==> src/rtl/dma_bus_slave_mem_if.sv <==
// dma_bus_slave_mem_if: DMA master bus between a channel controller (master) and a memory responder (slave).
interface dma_bus_slave_mem_if;
    logic        wr;
    logic        rd;
    logic [31:0] addr;
    logic [31:0] wdata;
    logic [31:0] rdata;
    logic        rd_en;
    logic        hready;
    logic        busy;
    logic        err;

    modport master (output wr, rd, addr, wdata, input rdata, rd_en, hready, busy, err);
    modport slave  (input wr, rd, addr, wdata, output rdata, rd_en, hready, busy, err);
endinterface

==> src/rtl/dma_bus_slave_mem.sv <==
// dma_bus_slave_mem: memory-backed DMA bus responder with programmable wait states.
// Optional BUS_SLV_ADDR_ERR_EN flags out-of-range requests with err and suppresses their memory effect.
module dma_bus_slave_mem #(
    parameter int          DEPTH       = 64,
    parameter int          AW          = 6,
    parameter logic [31:0] BASE_ADDR   = 32'h0000_0000,
    parameter int          WAIT_CYCLES = 0
) (
    input logic               clk,
    input logic               rst,
    dma_bus_slave_mem_if.slave bus
);
    typedef enum logic [1:0] {IDLE, WAIT, RESP} state_t;

    localparam logic [7:0]  WLOAD = 8'(WAIT_CYCLES > 0 ? WAIT_CYCLES - 1 : 0);
    localparam logic [31:0] MASK  = ~32'(DEPTH * 4 - 1);

    state_t        state, state_nx;
    logic [7:0]    wcnt;
    logic [31:0]   addr_q, wdata_q, rdata_q;
    logic          op_wr_q;
    logic [31:0]   mem [DEPTH];
    logic          accept, enter_resp, w_cur, ok;
    logic [31:0]   a_cur, d_cur;
    logic [AW-1:0] idx;
    logic          unused_addr;

    // With zero wait states the response is entered at the accepting edge, so use the live bus fields.
    always_comb begin
        accept     = (state == IDLE) && (bus.wr || bus.rd);
        a_cur      = (state == IDLE) ? bus.addr : addr_q;
        d_cur      = (state == IDLE) ? bus.wdata : wdata_q;
        w_cur      = (state == IDLE) ? bus.wr : op_wr_q;
        idx        = a_cur[AW+1:2];
        state_nx   = (state == IDLE) ? (accept ? (WAIT_CYCLES > 0 ? WAIT : RESP) : IDLE) :
                     (state == WAIT) ? (wcnt == 8'd0 ? RESP : WAIT) : IDLE;
        enter_resp = (state_nx == RESP) && !rst;
    end

`ifdef BUS_SLV_ADDR_ERR_EN
    assign ok          = (a_cur & MASK) == BASE_ADDR;
    assign bus.err     = (state == RESP) && !ok;
    assign unused_addr = ^a_cur[1:0];
`else
    assign ok          = 1'b1;
    assign bus.err     = 1'b0;
    assign unused_addr = ^{a_cur[1:0], a_cur[31:AW+2], MASK};
`endif

    always_ff @(posedge clk or posedge rst) begin
        if (rst) state <= IDLE;
        else     state <= state_nx;
    end

    always_ff @(posedge clk or posedge rst) begin
        if (rst) begin
            wcnt    <= 8'd0;
            addr_q  <= 32'd0;
            wdata_q <= 32'd0;
            op_wr_q <= 1'b0;
        end else if (accept) begin
            wcnt    <= WLOAD;
            addr_q  <= bus.addr;
            wdata_q <= bus.wdata;
            op_wr_q <= bus.wr;
        end else if (state == WAIT && wcnt != 8'd0) begin
            wcnt <= wcnt - 8'd1;
        end
    end

    always_ff @(posedge clk) begin
        if (enter_resp && w_cur && ok) mem[idx] <= d_cur;
    end

    always_ff @(posedge clk or posedge rst) begin
        if (rst) rdata_q <= 32'd0;
        else if (enter_resp && !w_cur) rdata_q <= ok ? mem[idx] : 32'd0;
    end

    assign bus.rdata  = rdata_q;
    assign bus.rd_en  = (state == RESP) && !op_wr_q;
    assign bus.hready = (state == RESP) && op_wr_q;
    assign bus.busy   = state != IDLE;
endmodule

==> src/flat_wrapper.sv <==
// flat-port wrapper written by rule: the top's interface ports become plain ports
module dma_bus_slave_mem_flat 
#(
    parameter int          DEPTH       = 64,
    parameter int          AW          = 6,
    parameter logic [31:0] BASE_ADDR   = 32'h0000_0000,
    parameter int          WAIT_CYCLES = 0
)
  (clk, rst, bus_wr, bus_rd, bus_addr, bus_wdata, bus_rdata, bus_rd_en, bus_hready, bus_busy, bus_err);
  dma_bus_slave_mem_if bus_i ();
  input logic clk;
  input logic rst;
  input wire logic [$bits(bus_i.wr)-1:0] bus_wr;
  input wire logic [$bits(bus_i.rd)-1:0] bus_rd;
  input wire logic [$bits(bus_i.addr)-1:0] bus_addr;
  input wire logic [$bits(bus_i.wdata)-1:0] bus_wdata;
  output wire logic [$bits(bus_i.rdata)-1:0] bus_rdata;
  output wire logic [$bits(bus_i.rd_en)-1:0] bus_rd_en;
  output wire logic [$bits(bus_i.hready)-1:0] bus_hready;
  output wire logic [$bits(bus_i.busy)-1:0] bus_busy;
  output wire logic [$bits(bus_i.err)-1:0] bus_err;
  assign bus_i.wr = bus_wr;
  assign bus_i.rd = bus_rd;
  assign bus_i.addr = bus_addr;
  assign bus_i.wdata = bus_wdata;
  assign bus_rdata = bus_i.rdata;
  assign bus_rd_en = bus_i.rd_en;
  assign bus_hready = bus_i.hready;
  assign bus_busy = bus_i.busy;
  assign bus_err = bus_i.err;
  dma_bus_slave_mem #(.DEPTH(DEPTH), .AW(AW), .BASE_ADDR(BASE_ADDR), .WAIT_CYCLES(WAIT_CYCLES)) u_core (.clk(clk), .rst(rst), .bus(bus_i));
endmodule
==> config.mk <==
export PLATFORM = asap7
export DESIGN_NAME = dma_bus_slave_mem_flat
export DESIGN_NICKNAME = d
export VERILOG_FILES = /design/src/rtl/dma_bus_slave_mem_if.sv /design/src/rtl/dma_bus_slave_mem.sv /design/src/flat_wrapper.sv
export SDC_FILE = /design/constraint.sdc
export NUM_CORES = 2
export LEC_CHECK = 0
export ABC_AREA = 0
export ABC_CLOCK_PERIOD_IN_PS = 970
export BUFFER_PORTS_ARGS = -buffer_cell BUFx4_ASAP7_75t_R
export CAP_MARGIN = 20
export CORE_MARGIN = 0.5
export CORE_UTILIZATION = 60
export CORNER = BC
export DETAILED_ROUTE_END_ITERATION = 6
export MAX_ROUTING_LAYER = M5
export PLACE_DENSITY = 0.85
export SLEW_MARGIN = 40
export SYNTH_ARGS = -nofsm -noshare
export SYNTH_HDL_FRONTEND = slang
export SYNTH_SLANG_ARGS = --single-unit
==> constraint.sdc <==
# times in ps, capacitances in fF
create_clock -name clk -period 970 [get_ports clk]
set_clock_uncertainty 20 [all_clocks]
set_input_delay 97 -clock clk [delete_from_list [all_inputs] [get_ports clk]]
set_output_delay 97 -clock clk [all_outputs]
set_load 1 [all_outputs]
Yosys cells after proc, flatten, opt, wreduce, memory -nomap -nowiden
Memory sizes are Yosys's and may differ from the RTL's. A register that Yosys moved wholly into a read port is not among the register bits.
Index checks and enable logic that the tools add are counted.
{"block": "op_classes", "mux": 11, "n_eq_ne": 3, "n_reduce_logical": 16, "n_addsub": 1}
{"cell": "$mux W32", "count": 1}
{"cell": "$mux W8", "count": 3}
{"cell": "$logic_not A8 Y1", "count": 1}
{"cell": "$mux W2", "count": 4}
{"cell": "$reduce_bool A8 Y1", "count": 1}
{"cell": "$sub A8 B1 Y8 const B", "count": 1}
{"cell": "$logic_and A1 B1 Y1", "count": 7}
{"cell": "$eq A2 B2 Y1 const B", "count": 2}
{"cell": "$reduce_bool A2 Y1", "count": 2}
{"cell": "$logic_not A1 Y1", "count": 3}
{"cell": "$mux W1", "count": 3}
{"cell": "$eq A2 B1 Y1 const B", "count": 1}
{"cell": "$logic_not A2 Y1", "count": 1}
{"cell": "$logic_or A1 B1 Y1", "count": 1}
{"block": "word_totals", "input_bits": 68, "regBits": 51, "memories": 1, "word_cells": 37, "mem_bits_rw": 2048, "out_inout_bits": 36}
{"name": "u_core.mem", "words": 64, "word_bits": 32, "rd": 1, "rd_ports_with_merged_regs": 1, "write_ports": 1, "line": "dma_bus_slave_mem.sv:22", "source": "logic [31:0] mem [DEPTH];"}

Logic depth before layout (Yosys ltp)
{"block": "logic_depth", "ltp_word": 9, "mapped_depth": 14, "depth_no_buf": 8}

Least setup slack after synthesis
OpenSTA, ideal clock, no wires.
{"block": "synth_timing", "path_type": "input -> register", "startpoint": "input port rst", "endpoint": "memory u_core.mem[0][19]", "path_stages": 7, "n_path_buf": 3, "setup_ps": 7.8, "setup_slack_ps": 505.0, "t_required_ps": 942.2, "arrival_ps": 437.2, "cell_sequence": "BUFx2 -> INVx1 -> AND5x1 -> BUFx3 -> BUFx3 -> NOR2x1 -> AO21x1"}
{"block": "synth_via", "elab_chain_len": 5}
{"item": "start, declared", "line": "flat_wrapper.sv:12", "source": "input logic rst;"}
{"item": "$logic_not A1 Y1", "line": "dma_bus_slave_mem.sv:37", "source": "enter_resp = (state_nx == RESP) && !rst;"}
{"item": "$logic_and A1 B1 Y1", "line": "dma_bus_slave_mem.sv:37"}
{"item": "$logic_and A1 B1 Y1", "line": "dma_bus_slave_mem.sv:72", "source": "if (enter_resp && w_cur && ok) mem[idx] <= d_cur;"}
{"item": "$mux W1", "line": "dma_bus_slave_mem.sv:72"}
{"item": "$mux W1 (not written as such)", "line": "dma_bus_slave_mem.sv:72"}
{"item": "end, declared", "line": "dma_bus_slave_mem.sv:22"}
Every way passes these cells.

Worst setup path after layout
{"block": "layout_timing", "startpoint": "register u_core.addr_q[3]", "endpoint": "memory u_core.mem[21][25]"}
{"block": "layout_via", "elab_chain_len": 1}
{"item": "start, declared", "line": "dma_bus_slave_mem.sv:20", "source": "logic [31:0] addr_q, wdata_q, rdata_q;"}
{"item": "start signal, assigned", "line": "dma_bus_slave_mem.sv:63", "source": "addr_q <= bus.addr;"}
{"item": "$mux W8", "line": "dma_bus_slave_mem.sv:31", "source": "a_cur = (state == IDLE) ? bus.addr : addr_q;"}
Every way passes these cells.

==> results by group <==
Clock tree
  • Clk buf depth: 3
  • Clock sinks: 2129
  • CTS tree: built
  • Later-pin clock latency in the skew report: 90 ps
  • CTS Buf Count: 104
  • H-tree Lvls: 3
  • Root Driver: BUFx16f
  • Clk pin slew, worst setup/hold paths: 20 ps

Critical path
  • Req. time, crit path: 1029 ps
  • Critical path startpoint category: flip-flop
  • Critical path arrival: 697 ps
  • Worst setup path class: flip-flop to flip-flop
  • Critical Path Max Stage Delay: 79 ps
  • Cells along the critical path: INVx1 > OR4x2 > AND2x2 > OR4x1 > NOR2x2 > BUFx3 > NOR2x1 > AO21x1
  • Crit-path slowest cell: OR4x2
  • Kind of end point of the critical path: flip-flop
  • CP max FO: 38

Routing
  • Wl on M2: 11750 um
  • Top layer in use: M5
  • Residual DRC: 0
  • Vias: 103700
  • Pre-antenna DRT Iters: 7
  • M4 Wirelength: 7975 um
  • Vias per Instance: 9.858
  • Final WL: 40950 um
  • Final ANT Viol Nets: 0
  • Starting DRC count in detailed routing: 2904
  • Routed length on M3: 19920 um
  • Routed wire length per instance: 3.893 um

Layout
  • # diodes: 0
  • Fillers: 10030
  • Fraction of layout cells with a size suffix above 1: 12.22%
  • Most frequent cells in the layout: AO21x1 (2790), DFFHQNx1 (2048), NOR2x1 (1936)
  • Nets: 10050
  • Most common cell after layout, fill and taps aside: AO21x1
  • Area Growth Syn to Fin: 3.960%

Global routing
  • Largest net degree at the start of global routing: 112
  • Gr usage total: 24.79%
  • Vias in the first global route: 89180
  • Gr ovfl total: 0
  • First-pass GRT wire length: 57560 um

STA
  • Max Transition Viols Final: 0
  • RSZ-0062 raised after global routing: false
  • Fin crit period: 638.3 ps
  • Relative slew slack: 14.25%
  • Setup ws final: 331.7 ps
  • Hold violation count in the final report: 0
  • Period utilisation layout: 65.80%
  • Maximum operating frequency: 1.567 GHz
  • TNS Setup: 0 ps
  • Worst-margin pin slew: 274.4 ps
  • Endpoints failing setup: 0

Die
  • Rows: 180
  • Die W: 49.69 um
  • Initial Util: 60.23%
  • I/O pins: 104
  • CORE AREA: 2362 sq um
  • Die ar.: 2469 sq um
  • Die Y: 49.69 um

Run status
  • Run status: completed

Yosys
  • Synth Cell Area: 1423 sq um
  • Post-Syn Instances: 10520
  • Synthesis Warnings: 1
  • Flip-flop and latch count after synthesis: 2129
  • Mean Syn Cell Area: 0.1353 sq um
  • FFs w/ async S/R, synth: 3.805%
  • Unique cell type count in the Yosys netlist: 42
  • Sequential cell area fraction in the yosys report: 44.14%
  • Ys flop type: DFFHQNx1

Place
  • Worst slack, placed: 365.3 ps
  • IO buf count: 76
  • Final Wtd Congestion: 0.6818
  • Hpwl dp: 23660 um

Worst hold path
  • Worst hold path type: input port to flip-flop

Power
  • Pwr Density: 7395 nW/um^2
  • Lkg Pwr: 952.3 nW
  • Max rail drop VDD: 3.573 mV

Job
  • Max Cap Viol: 0
## flip-flops by register name (all words and copies together) (netlist names)
signal and cells:
u_core.op_wr_q 1, u_core.wcnt 8, u_core.addr_q 6, u_core.state 2
u_core.mem 2048, u_core.wdata_q 32, u_core.bus.rdata 32
## cells in the mapped netlist (2+ instances only)
| cell type | count | area share [%] |
|---|---|---|
| AND2x2 | 16 | 0.098 |
| AND2x4 | 2 | 0.020 |
| AND3x1 | 178 | 1.1 |
| AND4x1 | 228 | 1.6 |
| AND5x1 | 8 | 0.066 |
| AO21x1 | 2790 | 17 |
| AO221x1 | 8 | 0.082 |
| AO31x2 | 5 | 0.082 |
| AO33x2 | 21 | 0.22 |
| AOI211x1 | 114 | 1.4 |
| AOI21x1 | 480 | 3.9 |
| BUFx2 | 949 | 4.9 |
| BUFx3 | 140 | 0.86 |
| BUFx4f | 17 | 0.14 |
| BUFx5 | 4 | 0.033 |
| BUFx6f | 6 | 0.061 |
| DFFASRHQNx1 | 81 | 2.2 |
| DFFHQNx1 | 2048 | 42 |
| INVx1 | 104 | 0.32 |
| NAND2x1 | 242 | 1.5 |
| NOR2x1 | 1936 | 12 |
| NOR2x2 | 50 | 0.51 |
| NOR3x1 | 2 | 0.023 |
| NOR3x2 | 3 | 0.061 |
| OA21x2 | 238 | 1.7 |
| OA22x2 | 10 | 0.10 |
| OA31x2 | 166 | 2.6 |
| OA33x2 | 17 | 0.17 |
| OAI21x1 | 101 | 0.83 |
| OAI22x1 | 196 | 2.0 |
| OR2x2 | 78 | 0.48 |
| OR3x1 | 62 | 0.38 |
| OR4x1 | 199 | 1.4 |
| OR5x1 | 6 | 0.049 |
| XNOR2x2 | 4 | 0.045 |
## routing by layer
| metal | GRT usage [%] | up-vias |
|---|---|---|
| M1 | - | 35170 |
| M2 | 43.34 | 56350 |
| M3 | 40.22 | 11120 |
| M4 | 5.861 | 1072 |
| M5 | 3.319 | 0 |
| M6 | - | 0 |
| M7 | - | - |
## what timing repair did
| item | CTS | global route |
|---|---|---|
| endpoints found under the hold margin | 36 | 0 |
| hold buffers | 37 | 0 |
| setup buffers | 0 | 0 |
| gates resized for setup | 0 | 0 |
| endpoints found under the setup margin | 0 | 0 |
## power breakdown
group / switching (mW) / leakage, nW / internal [mW]
Sequential: 0.615 / 275 / 4.60
Combinational: 1.28 / 617 / 1.44
Clock: 1.23 / 60.8 / 1.77
## worst paths after layout
kind                                   from              endpoint  slack, ps  cells past startpoint
setup / recovery           u_core.addr_q[3]    u_core.mem[21][25]        332                      8
max in group asynchronous               rst    u_core.wdata_q[22]        756                      4
hold reg to reg              u_core.op_wr_q        u_core.op_wr_q         25                      1
setup reg to reg           u_core.addr_q[3]    u_core.mem[21][25]        332                      8
min in group asynchronous               rst  u_core.bus.rdata[29]         22                      2
hold / removal                bus_wdata[17]    u_core.wdata_q[17]         18                      3
## final cells by class
| class | count | area, sq um | share of cell area (%) |
|---|---|---|---|
| tie | 82 | 3.587 | 0.2425 |
| clock buffer | 162 | 56.75 | 3.837 |
| clock inverter | 33 | 4.986 | 0.3372 |
| inverter | 105 | 4.651 | 0.3145 |
| timing repair buffer | 395 | 60.81 | 4.112 |
| sequential | 2129 | 627.9 | 42.46 |
| tap | 451 | 13.15 | 0.8892 |
| multi-input combinational | 7163 | 707.1 | 47.81 |
## through the flow
stage / hold slack [ps] / util [%] / area [sq um] / instances / power, mW
CTS: 2.317 / 61.87 / 1461 / 10460 / 10.81
detailed placement: 24.06 / 59.14 / 1397 / 10230 / 7.938
global placement: 22.89 / 58.47 / 1381 / 10170 / 7.866
global route: 11.81 / 62.61 / 1479 / 10520 / 11.09
finish: 17.78 / 62.61 / 1479 / 10520 / 10.94
floorplan: 21.31 / - / 1426 / 10600 / 7.536
## cells by family (layout without fill, tap and decap cells)
group           after synthesis  in the layout  synth area share [%]
flops                      2129           2129                 44.14
xor+xnor                      4              4               0.04509
buf+inv                    1222            695                 6.291
compound gates             4148           4148                 30.27
simple gates               3011           3011                 19.25
other cells                   2             82              0.006149
## worst max-delay path: cells and delay by family (launching register included)
family          cells  cell delay [ps]
flops               1               76
compound gates      1               20
simple gates        5              313
buf+inv             2               89
No activity file was read; power rests on OpenSTA's default activity.
